### src/rtl/i_ram_loader_pkg.sv
// Shared definitions for the i_ram serial boot loader.
//   state_t        : loader frame-parser states
//   START_BYTE_DEF : default frame start marker
//   tmo_width()    : width of the inter-byte timeout counter (never below 17)
package i_ram_loader_pkg;

  typedef enum logic [2:0] {
    IDLE    = 3'd0,
    LEN_HI  = 3'd1,
    LEN_LO  = 3'd2,
    DATA_HI = 3'd3,
    DATA_LO = 3'd4,
    CHK     = 3'd5
  } state_t;

  localparam logic [7:0] START_BYTE_DEF = 8'hA5;

  function automatic int tmo_width(input int cyc);
    int w;
    w = $clog2(cyc + 1);
    return (w < 17) ? 17 : w;
  endfunction

endpackage

### src/rtl/i_ram_loader_if.sv
// Byte-stream input and i_ram write port of the boot loader.
//   rx_data/rx_valid/rx_ready : byte stream from uart_rx (consumed on valid&ready)
//   w_addr/din/w_en           : i_ram write port
// Modports:
//   master : stream source / RAM side (drives bytes, observes writes)
//   slave  : the loader (consumes bytes, drives writes)
interface i_ram_loader_if #(
  parameter int addr_width = 12,
  parameter int data_width = 16
) ();
  logic [7:0]            rx_data;
  logic                  rx_valid;
  logic                  rx_ready;
  logic [addr_width-1:0] w_addr;
  logic [data_width-1:0] din;
  logic                  w_en;

  modport master (output rx_data, rx_valid, input rx_ready, w_addr, din, w_en);
  modport slave  (input rx_data, rx_valid, output rx_ready, w_addr, din, w_en);
endinterface

### src/rtl/i_ram_loader.sv
// Serial boot loader for the instruction RAM.
// Parses START, LEN_HI, LEN_LO, LEN x {hi, lo}, CHK from the byte stream,
// writes each 16-bit word into i_ram and holds the CPU in reset while loading.
// Ports:
//   clk, rst  : clock, synchronous active-high reset
//   bus       : byte stream in + i_ram write port (slave modport)
//   cpu_rst   : hold CPU in reset (set on START, cleared only by a good frame)
//   busy      : frame in progress
//   load_done : one-cycle pulse after a good checksum
//   load_err  : sticky error, cleared when the next START is accepted
module i_ram_loader
  import i_ram_loader_pkg::*;
#(
  parameter int         addr_width  = 12,
  parameter int         data_width  = 16,
  parameter logic [7:0] START_BYTE  = START_BYTE_DEF,
  parameter int         TIMEOUT_CYC = 100000
) (
  input  logic              clk,
  input  logic              rst,
  i_ram_loader_if.slave     bus,
  output logic              cpu_rst,
  output logic              busy,
  output logic              load_done,
  output logic              load_err
);

  localparam int          TW    = tmo_width(TIMEOUT_CYC);
  // Legal length ceiling is the full RAM depth, so 17 bits are needed.
  localparam logic [16:0] DEPTH = 17'(1) << addr_width;

  state_t                state_q, state_n;
  logic [7:0]            hi_q, hi_n;      // LEN_HI, then each data hi byte
  logic [addr_width-1:0] addr_q, addr_n;
  logic [15:0]           rem_q, rem_n;
  logic [7:0]            chk_q, chk_n;
  logic [TW-1:0]         tmo_q, tmo_n;
  logic                  w_en_q, w_en_n;
  logic [addr_width-1:0] w_addr_q, w_addr_n;
  logic [data_width-1:0] din_q, din_n;
  logic                  cpu_rst_q, cpu_rst_n;
  logic                  done_q, done_n;
  logic                  err_q, err_n;

  logic       take;
  logic [7:0] b;
  logic [15:0] len;

  assign take = bus.rx_valid;   // always ready
  assign b    = bus.rx_data;

  always_comb begin
    state_n   = state_q;
    hi_n      = hi_q;
    addr_n    = addr_q;
    rem_n     = rem_q;
    chk_n     = chk_q;
    tmo_n     = '0;
    w_en_n    = 1'b0;
    w_addr_n  = w_addr_q;
    din_n     = din_q;
    cpu_rst_n = cpu_rst_q;
    done_n    = 1'b0;
    err_n     = err_q;
    len       = {hi_q, b};

    if (take) begin
      // An accepted byte always wins over timeout expiry; tmo_n stays 0.
      unique case (state_q)
        IDLE: if (b == START_BYTE) begin
          state_n   = LEN_HI;
          cpu_rst_n = 1'b1;
          err_n     = 1'b0;
          chk_n     = '0;
          addr_n    = '0;
        end
        LEN_HI: begin
          hi_n    = b;
          chk_n   = chk_q ^ b;
          state_n = LEN_LO;
        end
        LEN_LO: begin
          chk_n = chk_q ^ b;
          rem_n = len;
          if ({1'b0, len} > DEPTH) begin
            err_n   = 1'b1;
            state_n = IDLE;
          end else if (len == 16'd0) begin
            state_n = CHK;
          end else begin
            state_n = DATA_HI;
          end
        end
        DATA_HI: begin
          hi_n    = b;
          chk_n   = chk_q ^ b;
          state_n = DATA_LO;
        end
        DATA_LO: begin
          chk_n    = chk_q ^ b;
          w_en_n   = 1'b1;
          w_addr_n = addr_q;
          din_n    = data_width'({hi_q, b});
          addr_n   = addr_q + 1'b1;   // wraps harmlessly after the last word
          rem_n    = rem_q - 16'd1;
          state_n  = (rem_q == 16'd1) ? CHK : DATA_HI;
        end
        CHK: begin
          if (b == chk_q) begin
            cpu_rst_n = 1'b0;
            done_n    = 1'b1;
          end else begin
            err_n = 1'b1;
          end
          state_n = IDLE;
        end
        default: state_n = IDLE;
      endcase
    end else if (state_q != IDLE) begin
      // cpu_rst is deliberately left set: RAM holds a partial image.
      if (tmo_q == TW'(TIMEOUT_CYC - 1)) begin
        err_n   = 1'b1;
        state_n = IDLE;
      end else begin
        tmo_n = tmo_q + 1'b1;
      end
    end
  end

  always_ff @(posedge clk) begin
    if (rst) begin
      state_q   <= IDLE;
      hi_q      <= '0;
      addr_q    <= '0;
      rem_q     <= '0;
      chk_q     <= '0;
      tmo_q     <= '0;
      w_en_q    <= 1'b0;
      w_addr_q  <= '0;
      din_q     <= '0;
      cpu_rst_q <= 1'b0;
      done_q    <= 1'b0;
      err_q     <= 1'b0;
    end else begin
      state_q   <= state_n;
      hi_q      <= hi_n;
      addr_q    <= addr_n;
      rem_q     <= rem_n;
      chk_q     <= chk_n;
      tmo_q     <= tmo_n;
      w_en_q    <= w_en_n;
      w_addr_q  <= w_addr_n;
      din_q     <= din_n;
      cpu_rst_q <= cpu_rst_n;
      done_q    <= done_n;
      err_q     <= err_n;
    end
  end

  assign bus.rx_ready = 1'b1;
  assign bus.w_en     = w_en_q;
  assign bus.w_addr   = w_addr_q;
  assign bus.din      = din_q;
  assign cpu_rst      = cpu_rst_q;
  assign busy         = (state_q != IDLE);
  assign load_done    = done_q;
  assign load_err     = err_q;

endmodule
### src/flat_wrapper.sv
// flat-port wrapper written by rule: the top's interface ports become plain ports
module i_ram_loader_flat import i_ram_loader_pkg::*;
#(
  parameter int         addr_width  = 12,
  parameter int         data_width  = 16,
  parameter logic [7:0] START_BYTE  = START_BYTE_DEF,
  parameter int         TIMEOUT_CYC = 100000
)
  (clk, rst, cpu_rst, busy, load_done, load_err, bus_rx_data, bus_rx_valid, bus_rx_ready, bus_w_addr, bus_din, bus_w_en);
  i_ram_loader_if #(.addr_width(addr_width), .data_width(data_width)) bus_i ();
  input  logic clk;
  input  logic rst;
  output logic cpu_rst;
  output logic busy;
  output logic load_done;
  output logic load_err;
  input wire logic [$bits(bus_i.rx_data)-1:0] bus_rx_data;
  input wire logic [$bits(bus_i.rx_valid)-1:0] bus_rx_valid;
  output wire logic [$bits(bus_i.rx_ready)-1:0] bus_rx_ready;
  output wire logic [$bits(bus_i.w_addr)-1:0] bus_w_addr;
  output wire logic [$bits(bus_i.din)-1:0] bus_din;
  output wire logic [$bits(bus_i.w_en)-1:0] bus_w_en;
  assign bus_i.rx_data = bus_rx_data;
  assign bus_i.rx_valid = bus_rx_valid;
  assign bus_rx_ready = bus_i.rx_ready;
  assign bus_w_addr = bus_i.w_addr;
  assign bus_din = bus_i.din;
  assign bus_w_en = bus_i.w_en;
  i_ram_loader #(.addr_width(addr_width), .data_width(data_width), .START_BYTE(START_BYTE), .TIMEOUT_CYC(TIMEOUT_CYC)) u_core (.clk(clk), .rst(rst), .bus(bus_i), .cpu_rst(cpu_rst), .busy(busy), .load_done(load_done), .load_err(load_err));
endmodule
### config.mk
export PLATFORM = ihp-sg13g2
export DESIGN_NAME = i_ram_loader_flat
export DESIGN_NICKNAME = d
export VERILOG_FILES = /design/src/rtl/i_ram_loader_pkg.sv /design/src/rtl/i_ram_loader_if.sv /design/src/rtl/i_ram_loader.sv /design/src/flat_wrapper.sv
export SDC_FILE = /design/constraint.sdc
export NUM_CORES = 1
export LEC_CHECK = 0
export BUFFER_PORTS_ARGS = -buffer_cell sg13g2_buf_2
export CORE_MARGIN = 20
export CORE_UTILIZATION = 54
export DETAILED_ROUTE_END_ITERATION = 7
export PLACE_DENSITY = 0.75
export SYNTH_ARGS = -nofsm -noshare
export SYNTH_HDL_FRONTEND = slang
export SYNTH_SLANG_ARGS = --single-unit
### constraint.sdc
create_clock -name clk -period 1.2 [get_ports clk]
set_clock_uncertainty 0.15 [all_clocks]
set_input_delay 0.12 -clock clk [delete_from_list [all_inputs] [get_ports clk]]
set_output_delay 0.12 -clock clk [all_outputs]
set_load 0.02 [all_outputs]
Word level (Yosys, flattened, before mapping)
Cells that the tools add are included.
Widths: inputs -> output; s select.
{"block": "totals", "reg_bits": 96}
{"block": "op_classes", "n_addsub": 3, "order_cmp": 1, "n_eq_ne": 15, "n_mux": 25, "bitwise": 4, "reduce_logical": 22}
{"op": "$pmux 16 s2", "n": 1}
{"op": "$pmux 12 s2", "n": 1}
{"op": "$mux 3", "n": 7}
{"op": "$add 17x1->17 const B", "n": 1}
{"op": "$eq 17x17->1 const B", "n": 1}
{"op": "$eq 16x1->1 const B", "n": 1}
{"op": "$gt 16x13->1 const B", "n": 1}
{"op": "$logic_not 16->1", "n": 1}
{"op": "$pmux 8 s2", "n": 1}
{"op": "$sub 16x1->16 const B", "n": 1}
{"op": "$pmux 3 s5", "n": 1}
{"op": "$add 12x1->12 const B", "n": 1}
{"op": "$mux 12", "n": 1}
{"op": "$reduce_bool 2->1", "n": 6}
{"op": "$mux 1", "n": 10}
{"op": "$reduce_and 3->1", "n": 3}
{"op": "$eq 8x8->1", "n": 1}
{"op": "$eq 8x8->1 const B", "n": 1}
{"op": "$mux 8", "n": 1}
{"op": "$reduce_or 4->1", "n": 2}
{"op": "$xor 8x8->8", "n": 1}
{"op": "$eq 3x2->1 const B", "n": 2}
{"op": "$eq 3x3->1 const B", "n": 2}
{"op": "$ne 3x2->1 const B", "n": 2}
{"op": "other kinds (14)", "n": 20}

Logic depth before layout (Yosys ltp)
Gate-level depths: netlist of run 1.
{"block": "depth", "word_depth": 5, "mapped_depth": 8, "mapped_depth_nobuf": 5}

Worst setup path before layout of run 1
No wires, ideal clock.
{"block": "synth_path", "path_kind": "register to register", "from": "register u_core.rem_q[0]", "to": "register u_core.rem_q[13]", "arrival_ns": 0.976, "required_ns": 0.924, "setup_slack_ns": -0.052, "path_stages_with_launch": 6, "n_path_buf": 0, "synth_period_minus_slack_ns": 1.252, "path_cell_list": "dfrbpq_1 nor4_2 nand3_1 or3_1 mux2_1 a21oi_2"}
{"block": "synth_between", "elab_chain_cells": 2}
{"element": "from (decl)", "line": "i_ram_loader.sv:35", "source": "logic [15:0] rem_q, rem_n;"}
{"element": "from (signal assigned)", "line": "i_ram_loader.sv:148", "source": "rem_q <= rem_n;"}
{"element": "$sub 16x1->16", "line": "i_ram_loader.sv:105", "source": "rem_n = rem_q - 16'd1;"}
{"element": "$pmux 16 s2", "line": "i_ram_loader.sv:69", "source": "unique case (state_q)"}
Every way passes these cells.
A chain may end at the register's enable or synchronous reset.

Worst setup path after layout of run 1
{"block": "layout_path", "from": "register u_core.addr_q[4]", "to": "register u_core.addr_q[11]"}
{"block": "layout_between", "elab_chain_cells": 2}
{"element": "from (decl)", "line": "i_ram_loader.sv:34", "source": "logic [addr_width-1:0] addr_q, addr_n;"}
{"element": "from (signal assigned)", "line": "i_ram_loader.sv:147", "source": "addr_q <= addr_n;"}
{"element": "$add 12x1->12", "line": "i_ram_loader.sv:104", "source": "addr_n = addr_q + 1'b1;"}
{"element": "$pmux 12 s2", "line": "i_ram_loader.sv:69"}
Every way passes these cells.

==> impl_metrics.json, run 1 <==
{
  "critical_path.max_fanout": 3,
  "yosysTopAreaCell": "dfrbpq_1",
  "regToRegStartpoint": "u_core.addr_q[4]",
  "placementRows": 33,
  "r2r_end": "u_core.addr_q[11]",
  "io_buffer_count": 43,
  "drc": 0,
  "coreArea_um2": 16200,
  "n_antenna_cell": 0,
  "start_util": 0.568,
  "drive_above_1_share": 0.276,
  "endpoint_kind": "register",
  "ios": 45,
  "worstHoldPathCells": 5,
  "overflow": 0,
  "critPathArrivalTime_ps": 1380,
  "clk_path_buf_depth": 2,
  "dr.pass1.iters": 5,
  "power_mw": 6.83,
  "status": "complete, but fails checks",
  "ys.warnings.count": 1,
  "setup_tns_ps": -3740,
  "drt-total-wl_um": 21400,
  "die_x_um": 171,
  "fin_crit_ps": 1320,
  "drt_iter0_markers": 285,
  "synth_cells": 579,
  "drv_fanout": 1,
  "worstSetupStartpoint": "u_core.addr_q[4]",
  "synth.area.top_cells": "dfrbpq_1 (51%), nand2_1 (7.9%), a21oi_1 (6.5%), nor2_1 (4.3%), o21ai_1 (2.8%)",
  "start_kind": "register",
  "hp-class": "in2reg",
  "drt-wirelength-per-cell_um": 23.9,
  "path_cells": "and4_1 -> nand4_1 -> buf_1 -> nor4_2 -> nand3_1 -> a21oi_1",
  "slew_violations": 0,
  "max_slew.worst_pin.slew_ps": 224,
  "drv_cap": 0,
  "ys_seq_elements": 96,
  "wl_metal4_um": 959,
  "fin_crit_sh": 1.10,
  "hold_viol": 0,
  "fin_ws_ps": -119,
  "slowest_delay_ps": 190,
  "cts.htree.levels": 4,
  "clk_latency_ps": 340,
  "power_leakage_nw": 302,
  "final_cells": 894,
  "slew_headroom": 0.911,
  "routed-via-count": 5099,
  "endpoint": "u_core.addr_q[11]",
  "grtUsageTotal": 0.0979,
  "vias_per_cell": 5.70,
  "clock.fmax_mhz": 758,
  "hpwl_um": 14900,
  "cp.required_ps": 1260,
  "syn-mean-instance-area_um2": 15.9,
  "wl_metal2_um": 12000,
  "crit_type": "reg2reg",
  "grt_max_degree": 17,
  "rsz0062_at_grt": "true",
  "ys_seq_area_frac": 0.511,
  "synth_area_um2": 9210,
  "area_growth_pct": 41.1,
  "cts_buffers": 17,
  "ant_nets": 0,
  "setup_violations": 77,
  "tritoncts": "built",
  "r2r_setup_slack_ps": -120,
  "wl_metal3_um": 8380,
  "clk_pin_slew_ps": 40,
  "hold_ws_ps": 9.64,
  "vdd_drop_max_v": 0.0123,
  "grt_pass1_vias": 5078,
  "ys_types": 36,
  "cts_root_buffer": "buf_4",
  "dp_cells": 833,
  "nNetsFinal": 907,
  "cpMaxStageDelayCell": "and4_1",
  "gp_congestion": 0.528,
  "power_density_nw_per_um2": 526,
  "grt_antenna_before_repair": 0,
  "r2r_cells": 6,
  "violations": "fanout limit, setup timing",
  "chipHeight_um": 171,
  "grt_pass1_wl_um": 32600,
  "tap_cells": 0,
  "dieArea_um2": 29100,
  "netlist.area_leader.share": 0.511,
  "cts_sinks": 96
}
cell usage after synthesis:
cell type	number
buf_1	16
nor4_2	4
nor3_1	17
or3_2	1
tiehi	1
nor2_1	54
and3_1	3
a22oi_1	11
nand2_1	100
nor2b_1	11
and2_1	8
inv_1	21
xnor2_1	17
a21o_1	6
nor4_1	15
or2_1	5
o21ai_1	28
xor2_1	13
nand3_1	17
nand2b_1	3
nor2b_2	1
inv_2	1
mux2_1	6
dfrbpq_1	96
buf_4	7
a21oi_1	66
buf_2	18
and4_1	4
or3_1	3
nor2_2	2
nand4_1	10
a221oi_1	5
dlygate4sd2_1	1
a21oi_2	1
or4_1	1
nand3b_1	6
final cells by class:
class                   instances  area (µm²)
multi-input cells             418        4540
clock buffers                  17         392
inverters                      22         123
tie cells                      97         704
repair buffers                244        2520
fillers                       603        3230
flip-flops and latches         96        4720
logic make-up after synthesis:
kind of cell | after synthesis | synth area share
simple gates | 265 | 0.250
compound gates | 117 | 0.123
flops | 96 | 0.511
buf+inv | 64 | 0.0561
xor+xnor | 30 | 0.0473
mux | 6 | 0.0118
other cells | 1 | 0.000788
registers in the layout, indices dropped and copies added (netlist names), 3 cells and up:
register           cells
u_core.hi_q            8
u_core.rem_q          16
u_core.chk_q           8
u_core.bus.w_addr     12
u_core.tmo_q          17
u_core.bus.din        16
u_core.state_q         3
u_core.addr_q         12
repair_timing:
item,in CTS,in global routing
resized for setup,101,55
hold buffers,15,1
setup endpoints to repair,85,92
hold endpoints to repair,36,2
setup buffers,18,13
pin swaps,62,75
stage by stage:
step           setup slack (ps)  area [µm²]   util
5_1_grt                    -173       13000  0.801
4_1_cts                   -81.2       12600  0.779
2_1_floorplan             -40.8        9940      -
3_3_place_gp               -118       11300  0.697
6_report                   -119       13000  0.801
3_5_place_dp               -159       11300  0.697
cells in the final DEF, fill, tap and decap left out, drive strengths merged, types with 5 or more instances in the layout:
master	synthesis	layout
nor2	56	56
a22oi	11	11
and2	8	8
a221oi	5	5
o21ai	28	28
mux2	6	6
nor3	17	17
or2	5	5
nor2b	12	12
xor2	13	13
nand3	17	17
buf	41	246
a21o	6	6
tiehi	1	97
nand4	10	10
dfrbpq	96	96
xnor2	17	17
nor4	19	19
dlygate4sd3	0	15
nand2	100	100
a21oi	67	67
inv	22	22
nand3b	6	6
power by group:
part / switching [mW] / internal [mW]
Clock: 0.788 / 1.01
Sequential: 0.0257 / 4.39
Combinational: 0.349 / 0.277
critical path: cells and delay by family, from the launching register on:
kind	cells	cell delay, ps
DFF	1	180
AOI/OAI and AO/OA	1	90
buffers and inverters	1	120
and+or+nand+nor	4	650
worst min path at each step:
stage                         start                     to  slack (ps)
2_1_floorplan     u_core.addr_q[11]  u_core.bus.w_addr[11]         120
3_3_place_gp   u_core.bus.w_addr[5]   u_core.bus.w_addr[5]         130
3_5_place_dp     u_core.bus.din[11]     u_core.bus.din[11]         140
4_1_cts              bus_rx_data[4]        u_core.chk_q[4]           3
5_1_grt              bus_rx_data[1]        u_core.chk_q[1]          10
6_report             bus_rx_data[1]        u_core.chk_q[1]          10
layer usage:
metal,GRT usage,up-vias,share of wire
Metal1,-,2581,-
Metal2,0.271,2323,0.56
Metal3,0.136,192,0.39
Metal4,0.00158,3,0.045
Metal5,0,-,0.0015
(Power assumes the default switching activity.)
==> inputs of run 2 (changes only) <==
Settings changed: CORE_UTILIZATION 54 to 55, CTS_BUF_LIST set to sg13g2_buf_4 sg13g2_buf_8, PLACE_DENSITY 0.75 to 0.77.
==> run 2 against run 1 <==
Against the previous run:
- the run still ends with fanout limit, setup timing unresolved
- die area decreased by 1.4%
- sequential share of layout area down 0.33 points
- setup slack worse by 6.6 ps
- largest power group unchanged
- highest routed layer unchanged
==> impl_metrics.json, run 2 (synthesized netlist as in run 1, its figures left out) <==
{
  "status": "complete, but fails checks",
  "violations": "fanout limit, setup timing",
  "cts.htree.levels": 4,
  "drive_above_1_share": 0.294,
  "cts_root_buffer": "buf_4",
  "dieArea_um2": 28700,
  "fin_util": 0.815,
  "hp-class": "in2reg",
  "area_growth_pct": 42.5,
  "routed-via-count": 5374,
  "vdd_drop_max_v": 0.00787,
  "dr.pass1.iters": 5,
  "slew_headroom": 0.884,
  "power_density_nw_per_um2": 523,
  "drv_cap": 0,
  "crit_type": "reg2reg",
  "critPathArrivalTime_ps": 1380,
  "fin_ws_ps": -126,
  "max_slew.worst_pin.slew_ps": 290,
  "start_kind": "register",
  "placementRows": 33,
  "seqCellArea_um2": 4730,
  "cts_sinks": 96,
  "largest_register_ffs": 17,
  "nNetsFinal": 919,
  "grt_pass1_wl_um": 32200,
  "cts_buffers": 17,
  "setup_violations": 80,
  "drt_iter0_markers": 450,
  "rsz0062_at_grt": "true",
  "grtUsageTotal": 0.0972,
  "slew_violations": 0,
  "multi_input_area_um2": 4560,
  "final_cells": 906,
  "overflow": 0,
  "ios": 45,
  "fill_cells": 578,
  "ant_nets": 0,
  "fin_crit_sh": 1.10,
  "drt-total-wl_um": 22400,
  "hold_ws_ps": 44.2,
  "clk_pin_slew_ps": 40,
  "cp.required_ps": 1250,
  "n_antenna_cell": 0,
  "fin_crit_ps": 1330,
  "tap_cells": 0,
  "tritoncts": "built",
  "regMostFlops": "u_core.tmo_q",
  "start_util": 0.572,
  "power_leakage_nw": 291,
  "final_cell_mix": "buf_1 (132), tiehi (97), dfrbpq_1 (83)",
  "clock.fmax_mhz": 754,
  "grt_antenna_before_repair": 0,
  "drc": 0,
  "hpwl_um": 14300,
  "layout_commonest_cell": "buf_1",
  "chipHeight_um": 169,
  "drt-wirelength-per-cell_um": 24.7,
  "endpoint_kind": "register",
  "critical_path.max_fanout": 4,
  "grt_pass1_vias": 4994,
  "grt_max_degree": 17,
  "die_x_um": 169,
  "hold_viol": 0,
  "io_buffer_count": 43,
  "dp_cells": 836,
  "clk_latency_ps": 340,
  "drv_fanout": 1,
  "coreArea_um2": 16100,
  "gp_congestion": 0.513,
  "clk_path_buf_depth": 2,
  "vias_per_cell": 5.93
}
[run 2: area by class of cell]
type / count / share of cell area
clock buffers: 17 / 0.0299
inverters: 22 / 0.00968
multi-input cells: 418 / 0.347
flip-flops and latches: 96 / 0.360
tie cells: 97 / 0.0536
repair buffers: 256 / 0.200
[run 2: per-layer routing]
metal   global-route usage  share of wire  wire, µm
Metal4            0.000803          0.077      1710
Metal5                   0         0.0016        36
Metal2               0.267           0.53     11900
Metal3               0.137           0.39      8720
[run 2: worst max-delay path, cell delays in order, from the launching register on]
cell and delay [ps]:
dfrbpq_2 190, or2_1 120, nor4_2 180, nand4_1 150, buf_2 120, a221oi_1 170
a221oi_1 120
[run 2: path summary, 6_finish.rpt]
kind                 startpoint                 end  slack, ps  cells after the start
max reg2reg     u_core.tmo_q[6]   u_core.state_q[1]       -130                      6
min reg2reg  u_core.bus.din[10]  u_core.bus.din[10]        140                      2
max             u_core.tmo_q[6]   u_core.state_q[1]       -130                      6
min              bus_rx_data[2]     u_core.chk_q[2]         40                      5
[run 2: power by group]
part	switching, mW	internal [mW]	total, mW
Sequential	0.0246	4.39	4.41
Clock	0.804	1.01	1.81
Combinational	0.363	0.285	0.648
Total	1.19	5.68	6.87
[run 2: repair_timing]
action,CTS,global route
setup buffers,13,29
hold endpoints to repair,30,0
resized for setup,78,96
pin swaps,39,85
hold buffers,14,0
setup endpoints to repair,82,86
[run 2: metrics by stage]
stage               setup TNS, ps  instance area, µm²  worst slack [ps]  power, mW
finish                      -3960               13100              -126       6.87
global route                -8230               13100              -180       7.05
CTS                         -1100               12500             -62.5       6.78
detailed placement          -4630               11400              -157       4.92
global placement            -4240               11400              -167       4.91
floorplan                   -60.3                9940             -40.8       4.76
==> inputs of run 3 (changes only) <==
Settings changed: CORE_MARGIN 20 to 35, RECOVER_POWER set to 25, TNS_END_PERCENT set to 5.
==> run 3 against run 2 <==
Against the previous run:
- the flow still finishes with violations (fanout limit, setup timing)
- sequential share of layout area up 2.0 points
- sequential power is essentially flat
- flip-flop and latch count unchanged
- setup slack improved by 18 ps
- fmax rose by 1.4%
- die area rose by 39%
- final cell count is 2.3% lower
- routed wire length decreased by 7.9%
- final area is 5.4% lower
==> impl_metrics.json, run 3 (synthesized netlist as in run 1, its figures left out) <==
{
  "endpoint_kind": "register",
  "slowest_delay_ps": 230,
  "critPathArrivalTime_ps": 1360,
  "regToRegStartpoint": "u_core.state_q[2]",
  "cpLargestDelayFamily": "buffers and inverters",
  "setup_violations": 74,
  "dp_slack_ps": -201,
  "wl_metal4_um": 1190,
  "power_density_nw_per_um2": 545,
  "largest_register_ffs": 17,
  "grt_max_degree": 17,
  "wl_metal2_um": 11000,
  "fin_crit_sh": 1.09,
  "regMostFlops": "u_core.tmo_q",
  "wl_metal3_um": 8340,
  "drv_fanout": 1,
  "tap_cells": 0,
  "rsz0062_at_grt": "true",
  "clk_path_buf_depth": 2,
  "ios": 45,
  "cts_root_buffer": "buf_4",
  "start_kind": "register",
  "fin_ws_ps": -108,
  "final_cell_mix": "buf_1 (138), tiehi (97), nand2_1 (88), dfrbpq_1 (88), buf_2 (61)",
  "path_cells": "buf_2 -> xnor2_1 -> nand2b_1 -> nor2_2 -> buf_8 -> buf_1 -> a22oi_1 -> a21oi_1",
  "dr.pass1.iters": 5,
  "grt_pass1_vias": 4886,
  "hp-class": "in2reg",
  "fin_crit_ps": 1310,
  "power_leakage_nw": 308,
  "routed-via-count": 5051,
  "hpwl_um": 15500,
  "cts_buffers": 17,
  "r2r_cells": 8,
  "hold_viol": 0,
  "drt-wirelength-per-cell_um": 23.3,
  "layout_commonest_cell": "buf_1",
  "n_antenna_cell": 0,
  "nNetsFinal": 898,
  "drv_cap": 0,
  "violations": "fanout limit, setup timing",
  "whs_endpoint": "u_core.state_q[2]",
  "drt_iter0_markers": 356,
  "fill_cells": 697,
  "cts_sinks": 96,
  "gp_congestion": 0.499,
  "vias_per_cell": 5.71,
  "chipHeight_um": 199,
  "clk_latency_ps": 330,
  "clk_pin_slew_ps": 40,
  "slew_headroom": 0.879,
  "tritoncts": "built",
  "die_x_um": 199,
  "min_from": "bus_rx_valid",
  "slew_violations": 0,
  "ant_nets": 0,
  "status": "complete, but fails checks",
  "drive_above_1_share": 0.186,
  "clock.fmax_mhz": 765,
  "cp.required_ps": 1250,
  "placementRows": 33,
  "area_growth_pct": 34.8,
  "vdd_drop_max_v": 0.0101,
  "max_slew.worst_pin.slew_ps": 304,
  "drc": 0,
  "r2r_setup_slack_ps": -110,
  "grtUsageTotal": 0.0681,
  "crit_type": "reg2reg",
  "grt_antenna_before_repair": 0,
  "worstHoldPathCells": 6,
  "grt_pass1_wl_um": 31600,
  "overflow": 0,
  "power_mw": 6.76,
  "crit_buf_inv": 3,
  "critical_path.max_fanout": 8,
  "io_buffer_count": 43,
  "r2r_end": "u_core.rem_q[9]",
  "cpMaxStageDelayCell": "dfrbpq_2",
  "cts.htree.levels": 4,
  "dp_cells": 845,
  "dieArea_um2": 39800,
  "final_cells": 885,
  "drt-total-wl_um": 20600,
  "coreArea_um2": 16100,
  "fin_util": 0.771,
  "start_util": 0.572
}
## run 3: changes by cell type in the layout (fill, tap and decap cells not counted), moves of 5 or more
| cell | delta |
|---|---|
| nor4_2 | -5 |
| buf_2 | -19 |
| nor2_1 | +17 |
| nor4_1 | +5 |
| nand2_2 | -23 |
| buf_8 | -7 |
| a21oi_1 | +18 |
| buf_1 | +6 |
| nand2_1 | +23 |
| dfrbpq_2 | -5 |
| a21oi_2 | -18 |
| nor2_2 | -17 |
| dfrbpq_1 | +5 |
## run 3: repair_timing
action,4_1_cts,5_1_grt
hold endpoints to repair,27,0
hold buffers,12,0
gates resized for setup,25,49
pin swaps,19,30
cloned,0,0
setup buffers,4,7
endpoints found under the setup margin,84,94
## run 3: report_power, final
| part | total (mW) | switching (mW) | internal, mW |
|---|---|---|---|
| clock network | 1.78 | 0.771 | 1.01 |
| registers | 4.41 | 0.0254 | 4.39 |
| logic | 0.573 | 0.323 | 0.250 |
| total | 6.76 | 1.12 | 5.64 |
## run 3: through the flow
stage	setup TNS (ps)	hold WS, ps	area (µm²)
after global placement	-5650	138	11300
after global routing	-10380	18.1	12400
final	-4740	24.3	12400
after CTS	-1050	0.299	12100
after detailed placement	-7650	142	11300
after floorplan	-224	123	9920
## run 3: routing by layer
metal / vias to the layer above / global-route usage / share of wire
Metal1: 2563 / - / -
Metal2: 2262 / 0.177 / 0.54
Metal3: 220 / 0.102 / 0.40
Metal4: 6 / 0.000885 / 0.058
Metal5: - / 0 / 0.0024
## run 3: worst reg2reg max path, stage by stage (launching register included)
cell,delay [ps]
dfrbpq_2,230
buf_2,100
xnor2_1,110
nand2b_1,130
nor2_2,120
buf_8,120
buf_1,70
a22oi_1,60
a21oi_1,90
## run 3: cell type report
| cell class | count | area, µm² | share of cell area |
|---|---|---|---|
| inverter | 22 | 123 | 0.00994 |
| clock buffer | 17 | 392 | 0.0316 |
| timing repair buffer | 235 | 2250 | 0.181 |
| sequential | 96 | 4720 | 0.380 |
| multi-input combinational | 418 | 4230 | 0.341 |
| tie | 97 | 704 | 0.0567 |
## run 3: worst max path at each step
stage | startpoint | end | cells past startpoint | slack (ps)
detailed placement | bus_rx_data[4] | u_core.chk_q[4] | 8 | -200
finish | u_core.state_q[2] | u_core.rem_q[9] | 8 | -110
global route | u_core.tmo_q[12] | u_core.state_q[1] | 6 | -200
floorplan | u_core.rem_q[1] | u_core.rem_q[13] | 5 | -40
CTS | u_core.state_q[1] | busy | 5 | -80
global placement | bus_rx_data[1] | u_core.addr_q[5] | 8 | -120
